$ cat config.mk
export PLATFORM = asap7
export DESIGN_NAME = md_ctrl
export DESIGN_NICKNAME = d
export VERILOG_FILES = /design/src/rtl/md_ctrl.sv
export SDC_FILE = /design/constraint.sdc
export NUM_CORES = 1
export LEC_CHECK = 0
export ABC_CLOCK_PERIOD_IN_PS = 150
export BUFFER_PORTS_ARGS = -buffer_cell BUFx2_ASAP7_75t_R
export CORE_AREA = 1 1 5.1 5.3
export CORNER = BC
export CTS_BUF_LIST = BUFx8_ASAP7_75t_R
export CTS_CLUSTER_DIAMETER = 30
export DETAILED_ROUTE_END_ITERATION = 10
export DIE_AREA = 0 0 6.1 6.3
export HOLD_SLACK_MARGIN = 10.0
export PLACE_DENSITY_LB_ADDON = 0.05
export SLEW_MARGIN = 20
export SYNTH_ARGS = -nofsm -noshare
export SYNTH_HDL_FRONTEND = slang
export SYNTH_SLANG_ARGS = --single-unit
$ cat constraint.sdc
# times in ps, capacitances in fF
create_clock -name clk -period 150 [get_ports clk]
set_clock_uncertainty 20 [all_clocks]
set_input_delay 7.5 -clock clk [delete_from_list [all_inputs] [get_ports clk]]
set_output_delay 7.5 -clock clk [all_outputs]
set_load 5 [all_outputs]
$ cat src/rtl/md_ctrl.sv
// HI/LO sequencing for the multiply/divide unit: issues multdiv starts, HI/LO writes,
// models the fixed operation latency, stalls dependent instructions and flags misuse.
module md_ctrl (
  input  logic       clk,
  input  logic       rst,
  input  logic       ex_md_en,
  input  logic [2:0] ex_op,
  input  logic       ex_flush,
  input  logic       id_md_use,
  output logic       start,
  output logic [2:0] mdctr,
  output logic       hiwrite,
  output logic       lowrite,
  output logic       busy,
  output logic       stall,
  output logic       done,
  output logic       err
);

  typedef enum logic [0:0] {StIdle, StBusy} state_e;

  localparam logic [3:0] MulCycles = 4'd5;
  localparam logic [3:0] DivCycles = 4'd10;

  localparam logic [2:0] OpMthi = 3'd4;
  localparam logic [2:0] OpMtlo = 3'd5;

  state_e     state_q, state_d;
  logic [3:0] cnt_q, cnt_d;
  logic       done_q, done_d;
  logic       err_q, err_d;
  logic       go;
  logic       violation;

  assign busy      = (state_q == StBusy);
  assign done      = done_q;
  assign err       = err_q;
  assign go        = ex_md_en & ~ex_flush & ~busy;
  // A live HI/LO instruction reaching EX while the unit is occupied means the stall failed.
  assign violation = ex_md_en & ~ex_flush & busy;

  // Combinational pipeline controls, forced low while reset is held.
  always_comb begin
    start   = 1'b0;
    hiwrite = 1'b0;
    lowrite = 1'b0;
    mdctr   = 3'd0;
    stall   = 1'b0;
    if (!rst) begin
      start   = go & ~ex_op[2];
      hiwrite = go & (ex_op == OpMthi);
      lowrite = go & (ex_op == OpMtlo);
      mdctr   = start ? {1'b0, ex_op[1:0]} : 3'd0;
      stall   = id_md_use & (busy | start);
    end
  end

  always_comb begin
    state_d = state_q;
    cnt_d   = cnt_q;
    done_d  = 1'b0;
    err_d   = err_q | violation;
    unique case (state_q)
      StIdle: begin
        cnt_d = 4'd0;
        if (start) begin
          state_d = StBusy;
          cnt_d   = ex_op[1] ? DivCycles : MulCycles;
        end
      end
      StBusy: begin
        // Treating 0 like 1 keeps the counter from ever wrapping.
        if (cnt_q <= 4'd1) begin
          state_d = StIdle;
          cnt_d   = 4'd0;
          done_d  = 1'b1;
        end else begin
          cnt_d = cnt_q - 4'd1;
        end
      end
      default: begin
        state_d = StIdle;
        cnt_d   = 4'd0;
      end
    endcase
  end

  always_ff @(posedge clk or posedge rst) begin
    if (rst) begin
      state_q <= StIdle;
      cnt_q   <= 4'd0;
      done_q  <= 1'b0;
      err_q   <= 1'b0;
    end else begin
      state_q <= state_d;
      cnt_q   <= cnt_d;
      done_q  <= done_d;
      err_q   <= err_d;
    end
  end

endmodule

$ cat asap7_excerpts/config.mk
# Some lines of asap7/config.mk
# The design's config.mk overrides what is set with ?=.
export DONT_USE_CELLS          = *x1p*_ASAP7* *xp*_ASAP7*
export DONT_USE_CELLS          += SDF* ICG*
export MIN_ROUTING_LAYER       ?= M2
export MIN_CLK_ROUTING_LAYER   ?= M4
export MAX_ROUTING_LAYER       ?= M7
$ cat asap7_excerpts/tech.lef
# Some lines of asap7/lef/asap7_tech_1x_201209.lef
LAYER M2
  TYPE ROUTING ;
  DIRECTION HORIZONTAL ;
  WIDTH 0.018 ;
  PITCH 0.045 0.036 ;
END M2
LAYER M3
  TYPE ROUTING ;
  DIRECTION VERTICAL ;
  PITCH 0.036 ;
  WIDTH 0.018 ;
END M3
LAYER M4
  TYPE ROUTING ;
  DIRECTION HORIZONTAL ;
  PITCH 0.048 ;
  WIDTH 0.024 ;
END M4
LAYER M5
  TYPE ROUTING ;
  DIRECTION VERTICAL ;
  PITCH 0.048 ;
  WIDTH 0.024 ;
END M5
LAYER M6
  TYPE ROUTING ;
  DIRECTION HORIZONTAL ;
  PITCH 0.064 ;
  WIDTH 0.032 ;
END M6
LAYER M7
  TYPE ROUTING ;
  DIRECTION VERTICAL ;
  PITCH 0.064 ;
  WIDTH 0.032 ;
  TYPE ROUTING ;
  DIRECTION VERTICAL ;
END M7
# Some lines of asap7/lef/asap7sc7p5t_28_R_1x_220121a.lef
SITE asap7sc7p5t
  CLASS CORE ;
  SIZE 0.054 BY 0.270 ;
END asap7sc7p5t
$ cat asap7_excerpts/setRC.tcl
# Some lines of asap7/setRC.tcl
# kohm/um and fF/um, for estimates until the routed wires are extracted.
set_layer_rc -layer M2 -resistance 4.62311E-02 -capacitance 1.84542E-01
set_layer_rc -layer M3 -resistance 3.63251E-02 -capacitance 1.53955E-01
set_layer_rc -layer M4 -resistance 2.03083E-02 -capacitance 1.89434E-01
set_layer_rc -layer M5 -resistance 1.93005E-02 -capacitance 1.71593E-01
set_layer_rc -layer M6 -resistance 1.18619E-02 -capacitance 1.76146E-01
set_layer_rc -layer M7 -resistance 1.25311E-02 -capacitance 1.47030E-01
set_wire_rc -signal -resistance 3.23151E-02 -capacitance 1.73323E-01
set_wire_rc -clock -resistance 5.13971E-02 -capacitance 1.44549E-01
$ cat asap7_excerpts/cells.lib
/* An excerpt, not the whole library; the values are those that the flow read. Cells: for some kinds
   of gate, the type with the most instances after synthesis (run 1). Some cells of the worst setup
   path after layout (run 1) are included. Delay tables are given for some arcs of that path. Of an
   arc's conditions, only those that set its delay on the path are kept. The other tables are
   samples, cut to their first index points. Units and nominal conditions, the same in each file,
   are given once. Other cells, attributes and tables are omitted. */
/* asap7/lib/NLDM/asap7sc7p5t_AO_RVT_FF_nldm_211120.lib.gz */
library (asap7sc7p5t_AO_RVT_FF_nldm_211120) {
  delay_model : table_lookup;
  capacitive_load_unit (1,ff);
  leakage_power_unit : "1pW";
  time_unit : "1ps";
  voltage_unit : "1V";
  nom_temperature : 0;
  nom_voltage : 0.77;
  operating_conditions (PVT_0P77V_0C) {
    process : 1;
    temperature : 0;
    voltage : 0.77;
  }
  lu_table_template (delay_template_7x7_x1) {
    variable_1 : input_net_transition;
    variable_2 : total_output_net_capacitance;
  }
  cell (AO21x1_ASAP7_75t_R) {
    area : 0.08748;
    pin (Y) {
      direction : output;
      function : "(A1 * A2) + (B)";
      timing () {
        related_pin : "B";
        timing_sense : positive_unate;
        timing_type : combinational;
        when : "(!A1 * A2)";
        cell_rise (delay_template_7x7_x1) {
          index_1 ("5, 10, 20, 40, 80, 160, 320");
          index_2 ("0.72, 1.44, 2.88, 5.76, 11.52, 23.04, 46.08");
          values ( \
            "10.343, 12.4777, 16.3956, 24.0208, 39.1377, 69.298, 129.574", \
            "11.8318, 13.9384, 17.8686, 25.4949, 40.6422, 70.8095, 131.094", \
            "13.9533, 16.1035, 20.0729, 27.7224, 42.8609, 73.0289, 133.312", \
            "16.7949, 18.9545, 22.9151, 30.5959, 45.7958, 75.9679, 136.258", \
            "20.3276, 22.5761, 26.5879, 34.2678, 49.4493, 79.7124, 140.036", \
            "24.4726, 26.9243, 31.0385, 38.7229, 53.9251, 84.197, 144.622", \
            "28.6874, 31.5124, 35.9731, 43.7917, 58.9716, 89.3005, 149.705" \
          );
        }
      }
    }
    pin (A1) {
      direction : input;
      capacitance : 0.620008;
    }
    pin (A2) {
      direction : input;
      capacitance : 0.634173;
    }
    pin (B) {
      direction : input;
      capacitance : 0.634463;
    }
  }
}
/* asap7/lib/NLDM/asap7sc7p5t_INVBUF_RVT_FF_nldm_220122.lib.gz */
library (asap7sc7p5t_INVBUF_RVT_FF_nldm_211120) {
  lu_table_template (delay_template_7x7_x1) {
    variable_1 : input_net_transition;
    variable_2 : total_output_net_capacitance;
  }
  cell (BUFx3_ASAP7_75t_R) {
    area : 0.08748;
    pin (Y) {
      direction : output;
      function : "A";
      timing () {
        related_pin : "A";
        timing_sense : positive_unate;
        timing_type : combinational;
        cell_rise (delay_template_7x7_x1) {
          index_1 ("5, 10, 20, 40, 80, 160, 320");
          index_2 ("1.44, 2.88, 5.76, 11.52, 23.04, 46.08, 92.16");
          values ( \
            "11.5991, 13.2707, 16.1685, 21.4832, 31.7658, 52.1587, 92.8633", \
            "13.1278, 14.7776, 17.6644, 22.9715, 33.2555, 53.6453, 94.3518", \
            "15.8255, 17.495, 20.3944, 25.6585, 35.9459, 56.3511, 97.0527", \
            "19.397, 21.1285, 24.0605, 29.4169, 39.6587, 60.0748, 100.767", \
            "24.01, 25.8579, 28.8689, 34.2457, 44.549, 64.9698, 105.804", \
            "29.7434, 31.8028, 35.0564, 40.4207, 50.6544, 71.1613, 111.883", \
            "36.184, 38.5544, 42.1955, 48.0169, 58.3653, 78.6883, 119.356" \
          );
        }
      }
    }
    pin (A) {
      direction : input;
      capacitance : 0.693513;
    }
  }
  cell (INVx1_ASAP7_75t_R) {
    area : 0.04374;
    leakage_power () {
      value : 32.6162;
    }
    pin (Y) {
      direction : output;
      function : "!A";
    }
    pin (A) {
      direction : input;
      capacitance : 0.683716;
    }
  }
}
/* asap7/lib/NLDM/asap7sc7p5t_SIMPLE_RVT_FF_nldm_211120.lib.gz */
library (asap7sc7p5t_SIMPLE_RVT_FF_nldm_250407) {
  cell (AND2x2_ASAP7_75t_R) {
    area : 0.08748;
    cell_leakage_power : 91.3895;
    leakage_power () {
      value : 91.3895;
    }
    pin (Y) {
      direction : output;
      function : "(A * B)";
    }
    pin (A) {
      direction : input;
      capacitance : 0.565527;
    }
    pin (B) {
      direction : input;
      capacitance : 0.577011;
    }
  }
}
/* asap7/lib/NLDM/asap7sc7p5t_SEQ_RVT_FF_nldm_220123.lib */
library (asap7sc7p5t_SEQ_RVT_FF_nldm_220123) {
  power_lut_template (passive_power_template_7x1) {
    variable_1 : input_transition_time;
  }
  cell (DFFASRHQNx1_ASAP7_75t_R) {
    area : 0.37908;
    leakage_power () {
      value : 190.671;
    }
    pin (QN) {
      direction : output;
      function : "IQN";
    }
    pin (CLK) {
      direction : input;
      capacitance : 0.503152;
      internal_power () {
        when : "(!D * !RESETN * !SETN * !QN)";
        rise_power (passive_power_template_7x1) {
          index_1 ("5, 10, 20");
          values ( \
            "0.3345, 0.32966, 0.324972" \
          );
        }
      }
    }
    pin (D) {
      direction : input;
      capacitance : 0.623429;
    }
    pin (RESETN) {
      direction : input;
      capacitance : 0.802909;
    }
    pin (SETN) {
      direction : input;
      capacitance : 1.16446;
    }
    ff (IQN,IQNN) {
      clear : "!SETN";
      clocked_on : "CLK";
      next_state : "!D";
      preset : "!RESETN";
    }
  }
}
Word-level counts from Yosys, hierarchy flattened. Cells that the tools add are included. W data, S select, Z words.

Input bits: 8. Flip-flop bits (word level): 7. Output and inout port bits: 10.

Eq/ne operators: 2. Bitwise operators: 12. $add $sub $neg: 1. $lt $le $gt $ge: 1. Muxes and demuxes: 15.

Operators by type and width (number): $mux W4 (3); $mux W1 (8); $pmux W4 S2 (1); $and A1 B1 Y1 (7); $eq A3 B3 Y1 const B (2); $le A4 B1 Y1 const B (1); $mux W2 (2); $sub A4 B1 Y4 const B (1); $not A1 Y1 (3); $or A1 B1 Y1 (2); $pmux W1 S2 (1).

Longest topological paths before layout. Gate-level depths: netlist (run 1).

Depth in word-level cells: 7. Depth in mapped cells: 4.

Least setup slack after synthesis (run 1). Ideal clock, no wire load.

Path type: flip-flop to flip-flop. From: register state_q, in the netlist busy. To: register cnt_q[3]. Data arrival time: 115.6 ps. Cell stages (with the launch flop): 4. Slack: -0.4 ps. Data required time: 115.2 ps. Library setup time: 14.8 ps. Path through: DFFASRHQNx1 -> AND4x1 -> BUFx6f -> AO32x2.

Word-level cells in the longest chain between the ends: 6.

Ends and longest elaborated chain: from (decl) (RTL line 28) `state_e state_q, state_d;`; from (signal assigned) (RTL line 90) `state_q <= StIdle;`; from (signal assigned) (RTL line 95) `state_q <= state_d;`; $not A1 Y1 (RTL line 38) `assign go = ex_md_en & ~ex_flush & ~busy;`; $and A1 B1 Y1 (RTL line 38); $and A1 B1 Y1 (RTL line 50) `start = go & ~ex_op[2];`; $mux W1 (RTL line 49) `if (!rst) begin`; via start (RTL line 10) `output logic start,`; $mux W4 (RTL line 66) `if (start) begin`; $pmux W4 S2 (RTL line 63) `unique case (state_q)`; via cnt_d[3] (RTL line 29) `logic [3:0] cnt_q, cnt_d;`; to (signal assigned) (RTL line 96) `cnt_q <= cnt_d;`; to (decl) (RTL line 29).

The timed path passes the listed nets, and every way through them passes these cells.

Final worst setup path (run 1).
From: register state_q, in the netlist busy. To: output stall.

Word-level cells in the longest chain between the ends: 6.

Ends and longest elaborated chain: $not A1 Y1 (RTL line 38); $and A1 B1 Y1 (RTL line 38); $and A1 B1 Y1 (RTL line 50); $or A1 B1 Y1 * (RTL line 54) `stall = id_md_use & (busy | start);`; $and A1 B1 Y1 * (RTL line 54); $mux W1 * (RTL line 49); to (decl) (RTL line 15) `output logic stall,`.

Every way passes the cells marked *; elsewhere a longest branch is shown, timed or not.

Cells and area after synthesis (run 1), for the excerpt's cell types.
Instances and area: DFFASRHQNx1 (number 7, area 2.654 um^2); INVx1 (number 6, area 0.262 um^2); AND2x2 (number 4, area 0.350 um^2); AO21x1 (number 1, area 0.087 um^2); types not in the excerpt (17) (number 25, area 2.624 um^2); all cells (number 43, area 5.978 um^2).

Cell delays on the worst setup path of the routed design (run 1). Loads are pin plus wire capacitance. Wire resistance can move a delay away from a plain table lookup.

Path type: flip-flop to output port. Clock arrival at the launching flip-flop: 31.2 ps.

Arc by arc: DFFASRHQNx1 (arc CLK->QN, transitions rise->fall, wire delay to the input 0.0 ps, input transition 7.6 ps, fanout 3, load capacitance 2.90 fF, arc delay 47.5 ps); BUFx3 (arc A->Y, transitions fall->fall, wire delay to the input 0.3 ps, input transition 27.3 ps, fanout 2, load capacitance 2.46 fF, arc delay 19.6 ps); INVx2 (arc A->Y, transitions fall->rise, wire delay to the input 0.3 ps, input transition 8.3 ps, fanout 2, load capacitance 1.54 fF, arc delay 5.9 ps); AO21x1 (arc B->Y, transitions rise->rise, wire delay to the input 0.1 ps, input transition 7.0 ps, fanout 1, load capacitance 0.79 fF, arc delay 11.1 ps); AND3x1 (arc A->Y, transitions rise->rise, wire delay to the input 0.0 ps, input transition 8.1 ps, fanout 1, load capacitance 0.71 fF, arc delay 16.8 ps); BUFx3 (arc A->Y, transitions rise->rise, wire delay to the input 0.0 ps, input transition 8.8 ps, fanout 1, load capacitance 5.14 fF, arc delay 16.5 ps).

Data arrival time: 149.8 ps. Data required time: 122.5 ps. Slack: -27.3 ps.

==> out/metrics.yaml, run 1 <==
synth:
  syn_avg_cell_area_um2: 0.139
  ys_seq_area_frac: 0.444
  synth_cell_type_count: 21
  syn_area_um2: 5.98
  syn_inst: 43
  ys_warn_count: 1
  synth_seq_cells: 7
floorplan:
  dieArea_um2: 38.4
  chipHeight_um: 6.30
  initial_utilization: 0.364
  ios: 18
  chipWidth_um: 6.10
  core-area_um2: 16.4
  rows: 15
timing:
  tightest_slew_ps: 28.1
  whs_ps: 10.7
  rsz0062_at_grt: "yes"
  finalSetupViolCount: 13
  final_max_slew_viol_count: 0
  period_share: 1.18
  min_period_ps: 177
  relSlewSlack: 0.912
  worst_slack_ps: -27.3
  fmax_mhz: 5640
  finalHoldViolations: 0
routing:
  route.final.wire_length_um: 138
  drt_iter0_markers: 2
  first_pass_iters: 3
  wl_per_cell_um: 1.13
  ant_nets: 0
  drc: 0
  viasPerCell: 4.43
  vias: 540
min_path:
  holdPathEnd: "cnt_q[1]"
  hp-class: "in -> reg"
  min_from: "ex_op[1]"
  hold_depth: 5
power:
  total_power_mw: 0.213
  p_per_area_nw_per_um2: 19200
  ir_worst_vdd_v: 0.00705
  power.leakage_nw: 7.01
place:
  postPlaceCellArea_um2: 8.50
  hpwl_um: 93.7
  io_buffer_count: 16
  gp_congestion: 0.512
  place_ws_ps: -0.263
clock_network:
  clk_latency_ps: 31
  htree_levels: 1
  tritoncts: "built"
  cts_sinks: 7
  max-clock-path-buffers: 2
  root_buffer: "BUFx8"
  cts_made_buffers: 3
  path_clk_slew_ps: 8
outcome:
  failed_checks: "setup timing"
  status: "complete, but fails checks"
worst_setup_path:
  end_kind: "output pin"
  required_ps: 123
  reg2reg_from: "busy"
  slowest_stage: "DFFASRHQNx1"
  cpPeakStageDelay_ps: 48
  ff2ff_path_depth: 4
  startpoint_type: "register"
  r2r_setup_slack_ps: -12
  crit_type: "reg -> out"
  worstPathCellList: "BUFx3 -> INVx2 -> AO21x1 -> AND3x1 -> BUFx3"
  crit_fanout: 3
  cpMostUsedCell: "BUFx3"
  cp.arrival_ps: 150
  worstReg2RegEnd: "cnt_q[3]"
grt:
  track_usage: 0.0476
  grt_pass1_wl_um: 227
  grt_max_degree: 8
  overflow: 0
  grt_pass1_vias: 553
layout:
  area_growth_pct: 85.8
  final_core_util: 0.677
  fillCellCount: 93
  design_area_um2: 11.1
  mostFrequentLayoutCells: "BUFx2, BUFx3, INVx1, DFFASRHQNx1, TIEHIx1"
  diodes: 0
  drive_above_1_share: 0.652
  final_common_cell: "BUFx2"
  nets: 101
flow_run:
  drv_cap: 0
## cell families (layout without fill, tap and decap cells)
logic type | Yosys count | after routing | synth area share
simple gates | 16 | 16 | 0.256
buf+inv | 10 | 53 | 0.102
flops | 7 | 7 | 0.444
xor+xnor | 2 | 2 | 0.0537
other cells | 2 | 8 | 0.0146
compound gates | 6 | 6 | 0.129
## per-stage QoR
step	instances	TNS [ps]
2_1_floorplan	49	0
3_3_place_gp	98	0
3_5_place_dp	98	-0.268
4_1_cts	120	-136
5_1_grt	122	-214
6_report	122	-185
## how the worst max path moves through the flow
stage	start	to	slack (ps)	depth (start not counted)
after detailed placement	busy	mdctr[0]	-0.3	3
after global placement	busy	mdctr[1]	0.2	3
after floorplan	busy	cnt_q[3]	0.8	3
final	busy	stall	-27	5
after CTS	busy	hiwrite	-25	4
after global routing	busy	stall	-31	5
## cells in the mapped netlist
library cell  n  area, um2
AO32x2        1      0.131
TIEHIx1       1     0.0437
AND3x1        2      0.175
XNOR2x2       2      0.321
BUFx6f        1      0.146
DFFASRHQNx1   7       2.65
NOR2x2        1      0.146
NAND2x1       3      0.262
OR2x4         1      0.117
AO21x1        1     0.0875
INVx2         1     0.0583
AO22x2        3      0.437
TIELOx1       1     0.0437
OAI21x1       1      0.117
BUFx2         1     0.0729
AND4x1        1      0.102
NOR2x1        3      0.262
INVx1         6      0.262
INVx3         1     0.0729
AND2x2        4      0.350
OR5x1         1      0.117
## final cells by class
cell class / count / area (um2) / share of cell area
multi-input cells: 24 / 2.70 / 0.243
inverters: 8 / 0.394 / 0.0354
clock buffers: 3 / 0.525 / 0.0472
clock inverters: 1 / 0.0437 / 0.00394
tie cells: 8 / 0.350 / 0.0315
repair buffers: 41 / 3.57 / 0.322
well taps: 30 / 0.875 / 0.0787
flip-flops and latches: 7 / 2.65 / 0.239
## timing repair
item	in CTS	in global routing
hold buffers	16	0
hold endpoints to repair	13	0
resized for setup	16	2
setup buffers	2	3
pin swaps	6	5
setup endpoints to repair	7	9
## power breakdown
| group | total [mW] | internal, mW | switching [mW] |
|---|---|---|---|
| combinational | 0.0439 | 0.0233 | 0.0206 |
| sequential | 0.0466 | 0.0456 | 0.00106 |
| clock | 0.122 | 0.0915 | 0.0309 |
## registers in the layout, indices dropped and copies added (netlist names)
register  cells
busy          1
err           1
cnt_q         4
done          1
## metal layers
| metal | track usage | routed length (um) | vias to the layer above |
|---|---|---|---|
| M6 | 0 | 0 | 0 |
| M1 | - | - | 224 |
| M2 | 0.0873 | 47 | 277 |
| M3 | 0.0911 | 66 | 32 |
| M5 | 0.0207 | 6 | 0 |
| M7 | 0 | 0 | - |
| M4 | 0.0367 | 17 | 7 |
## worst max-delay path, delay by kind of cell (launching register included)
family | cells | cell delay (ps)
buffers and inverters | 3 | 42
and+or+nand+nor | 1 | 17
DFF | 1 | 48
AOI/OAI and AO/OA | 1 | 11
No activity file was read; power rests on OpenSTA's default activity.
==> run 2, diff against run 1 <==
Settings changed: BUFFER_PORTS_ARGS -buffer_cell BUFx2_ASAP7_75t_R to -buffer_cell BUFx4_ASAP7_75t_R, TNS_END_PERCENT set to 5.
==> run 2 against run 1 <==
The flow still finishes with violations (setup timing). Utilization unchanged. First-iteration DRC count decreased by 100%. Non-clock buffer count decreased by 4. Cell count decreased by 3.3%. Combinational power about the same. Sequential share of layout area unchanged. Critical endpoint unchanged. Largest cell class unchanged. Highest routed layer unchanged.
==> out/metrics.yaml, run 2 (synthesis results as in run 1) <==
place:
  io_buffer_count: 16
  dp.cells: 98
  place_ws_ps: -1.83
  hpwl_um: 92.8
  postPlaceCellArea_um2: 8.97
  gp_congestion: 0.511
clock_network:
  root_buffer: "BUFx8"
  path_clk_slew_ps: 7
  cts_made_buffers: 3
  htree_levels: 1
  clk_latency_ps: 31
  tritoncts: "built"
  max-clock-path-buffers: 2
  cts_sinks: 7
power:
  power.leakage_nw: 7.27
  total_power_mw: 0.211
  p_per_area_nw_per_um2: 19000
  ir_worst_vdd_v: 0.00461
layout:
  final_core_util: 0.677
  fin_cells: 118
  mostFrequentLayoutCells: "BUFx2, BUFx4, BUFx3"
  diodes: 0
  regMostFlops: "cnt_q"
  nets: 97
  largest_reg_flops: 4
  design_area_um2: 11.1
  fillCellCount: 90
  drive_above_1_share: 0.625
  area_growth_pct: 85.8
  final_common_cell: "BUFx2"
timing:
  min_period_ps: 175
  fmax_mhz: 5730
  finalSetupViolCount: 9
  period_share: 1.16
  finalHoldViolations: 0
  final_max_slew_viol_count: 0
  tightest_slew_ps: 26.5
  worst_slack_ps: -24.5
  relSlewSlack: 0.917
  rsz0062_at_grt: "yes"
min_path:
  hp-class: "in -> async"
routing:
  ant_nets: 0
  wl_m3_um: 53
  vias: 539
  drt-m2-wl_um: 47
  viasPerCell: 4.57
  route.final.wire_length_um: 118
  highest_layer: "M5"
  first_pass_iters: 1
  drt_iter0_markers: 0
  drc: 0
  wl_per_cell_um: 1.00
  wl_m4_um: 12
worst_setup_path:
  end_kind: "output pin"
  r2r_setup_slack_ps: -7
  reg2reg_from: "busy"
  startpoint_type: "register"
  cp.arrival_ps: 147
  required_ps: 123
  crit_start: "busy"
  crit_type: "reg -> out"
  crit_fanout: 3
floorplan:
  chipWidth_um: 6.10
  initial_utilization: 0.364
  dieArea_um2: 38.4
  chipHeight_um: 6.30
  ios: 18
  rows: 15
  core-area_um2: 16.4
grt:
  track_usage: 0.0420
  grt_pass1_vias: 520
  grt_max_degree: 8
  grt_pass1_wl_um: 204
  overflow: 0
outcome:
  failed_checks: "setup timing"
  status: "complete, but fails checks"
flow_run:
  drv_cap: 0
run 2: cell count changes in the layout (fill, tap and decap cells not counted):
cell | previous run | this run
BUFx3 | 10 | 8
BUFx4f | 0 | 1
NOR2x1 | 2 | 3
BUFx6f | 6 | 7
BUFx4 | 0 | 9
BUFx2 | 25 | 12
NOR2x2 | 2 | 1
run 2: where the power goes:
group / leakage, nW / switching, mW / internal, mW / total, mW
sequential: 0.738 / 0.000999 / 0.0456 / 0.0466
combinational: 6.06 / 0.0195 / 0.0245 / 0.0440
clock: 0.473 / 0.0291 / 0.0915 / 0.121
run 2: area by class of cell:
cell class / instances / area [um2] / area share
Timing Repair Buffer: 37 / 3.63 / 0.327
Sequential cell: 7 / 2.65 / 0.239
Multi-Input combinational cell: 24 / 2.64 / 0.238
Tap cell: 30 / 0.875 / 0.0787
Clock buffer: 3 / 0.525 / 0.0472
Inverter: 8 / 0.394 / 0.0354
Tie cell: 8 / 0.350 / 0.0315
Clock inverter: 1 / 0.0437 / 0.00394
run 2: repair_timing:
action,4_1_cts,5_1_grt
endpoints found under the hold margin,12,0
cloned,0,0
resized for setup,14,3
pin swaps,7,4
endpoints found under the setup margin,7,13
hold buffers,13,0
setup buffers,2,1
run 2: metrics by stage:
stage	hold slack [ps]	setup TNS, ps
after floorplan	-23.3	0
after global placement	1.38	-3.17
after detailed placement	1.50	-3.59
after CTS	12.3	-128
after global routing	14.4	-169
final	12.6	-140
run 2: final timing paths:
check / end / cells after the start
hold / removal: busy / 6
max in group asynchronous: done / 6
setup reg to reg: err / 7
min in group clk: cnt_q[2] / 5
setup / recovery: stall / 5
hold reg to reg: err / 2
run 2: critical path, stage by stage (launching register included):
cell         delay (ps)
DFFASRHQNx1          46
BUFx3                19
INVx2                 6
AO21x1               11
AND3x1               19
BUFx6f               15
run 2: routing by layer:
| metal | up-vias | GRT usage |
|---|---|---|
| M7 | - | 0 |
| M4 | 9 | 0.0298 |
| M6 | 0 | 0 |
| M5 | 0 | 0.0196 |
| M2 | 282 | 0.0852 |
| M1 | 216 | - |
| M3 | 32 | 0.0749 |
==> run 3, diff against run 2 <==
Settings changed: ABC_CLOCK_PERIOD_IN_PS 150 to 170, SETUP_SLACK_MARGIN set to 20.0.
Clock period 150 ps to 170 ps, I/O delays scaled along.
==> run 3 against run 2 <==
The flow still finishes with violations (setup timing). Worst hold slack gained 0.53 ps. Count of clock-buffer cells in the layout is the same. Register-to-register slack gained 21 ps. Cell count shrank 4.2%. Utilization shrank 3.1 points. First-iteration DRC count grew 5. Global-route usage grew 0.60 points. Wire length grew 6.8%. Sequential share of layout area grew 1.1 points. Design area shrank 4.6%.
==> out/metrics.yaml, run 3 (synthesis results as in run 1) <==
worst_setup_path:
  worstReg2RegEnd: "cnt_q[3]"
  r2r_setup_slack_ps: 14
  cp.arrival_ps: 151
  reg2reg_from: "busy"
  ff2ff_path_depth: 3
  crit_start: "busy"
  crit_type: "reg -> out"
  cp-endpoint: "hiwrite"
  startpoint_type: "register"
  end_kind: "output pin"
  crit_fanout: 4
  required_ps: 142
  slowest_stage: "DFFASRHQNx1"
  worstPathCellList: "NAND2x1 -> OR5x1 -> NOR2x1 -> BUFx6f"
  cpPeakStageDelay_ps: 51
layout:
  mostFrequentLayoutCells: "BUFx2, BUFx4, INVx1, DFFASRHQNx1, TIEHIx1"
  design_area_um2: 10.6
  fin_cells: 113
  nets: 92
  largest_reg_flops: 4
  final_core_util: 0.646
  diodes: 0
  drive_above_1_share: 0.602
  final_common_cell: "BUFx2"
  regMostFlops: "cnt_q"
  area_growth_pct: 77.3
timing:
  worst_slack_ps: -9.72
  fin_setup_tns_ps: -44.6
  finalHoldViolations: 0
  relSlewSlack: 0.889
  finalSetupViolCount: 6
  min_period_ps: 180
  final_max_slew_viol_count: 0
  whs_ps: 13.2
  period_share: 1.06
  tightest_slew_ps: 35.5
  fmax_mhz: 5560
  rsz0062_at_grt: "yes"
clock_network:
  clk_latency_ps: 31
  tritoncts: "built"
  htree_levels: 1
  path_clk_slew_ps: 7
  root_buffer: "BUFx8"
  cts_made_buffers: 3
  cts_sinks: 7
  max-clock-path-buffers: 2
place:
  hpwl_um: 89.8
  io_buffer_count: 16
  postPlaceCellArea_um2: 8.53
  dp.cells: 93
  gp_congestion: 0.506
  place_ws_ps: 7.98
power:
  total_power_mw: 0.183
  ir_worst_vdd_v: 0.00517
  power.leakage_nw: 6.53
  p_per_area_nw_per_um2: 17300
grt:
  track_usage: 0.0480
  grt_max_degree: 8
  grt_pass1_wl_um: 226
  grt_pass1_vias: 535
  overflow: 0
routing:
  wl_per_cell_um: 1.12
  drt_iter0_markers: 5
  drc: 0
  viasPerCell: 4.41
  vias: 498
  route.final.wire_length_um: 126
  first_pass_iters: 2
  ant_nets: 0
floorplan:
  rows: 15
  chipWidth_um: 6.10
  ios: 18
  chipHeight_um: 6.30
  dieArea_um2: 38.4
  initial_utilization: 0.364
  core-area_um2: 16.4
min_path:
  hold_depth: 5
  hp-class: "in -> reg"
flow_run:
  drv_cap: 0
outcome:
  status: "complete, but fails checks"
  failed_checks: "setup timing"
run 3: changes by cell type in the layout (fill, tap and decap cells not counted):
cell	previous run	this run
BUFx3	8	3
OR2x6	0	1
BUFx2	12	13
BUFx4	9	11
OR2x4	1	0
BUFx6f	7	5
BUFx4f	1	0
run 3: worst min path at each step:
stage / from / endpoint / slack (ps)
final: ex_op[2] / cnt_q[1] / 13
after global routing: ex_op[2] / cnt_q[1] / 15
after CTS: ex_op[2] / cnt_q[1] / 12
after detailed placement: rst / busy / 2
after global placement: rst / busy / 2
after floorplan: rst / busy / -22
run 3: final cells by class:
| type | count | area (um2) |
|---|---|---|
| multi-input cells | 24 | 2.70 |
| clock buffers | 3 | 0.525 |
| inverters | 8 | 0.394 |
| well taps | 30 | 0.875 |
| fillers | 102 | 5.80 |
| clock inverters | 1 | 0.0437 |
| tie cells | 8 | 0.350 |
| flip-flops and latches | 7 | 2.65 |
| repair buffers | 32 | 3.06 |
run 3: what timing repair did:
item,CTS,global route
endpoints found under the hold margin,12,0
pin swaps,11,6
hold buffers,13,0
resized for setup,12,0
setup buffers,3,0
endpoints found under the setup margin,12,12
run 3: per-layer routing:
metal	part of all wire	routed length [um]	track usage
M2	0.34	43	0.0832
M4	0.11	14	0.0447
M5	0.048	6	0.0174
M3	0.49	62	0.0928
M6	0	0	0
M7	0	0	0
run 3: critical path: cells and delay by family, from the launching register on:
family	cells	cell delay, ps
AND/OR/NAND/NOR	3	53
flip-flops	1	51
buffers and inverters	1	15
run 3: where the power goes:
part	switching [mW]	internal, mW
Sequential	0.00127	0.0402
Combinational	0.0165	0.0194
Clock	0.0253	0.0807
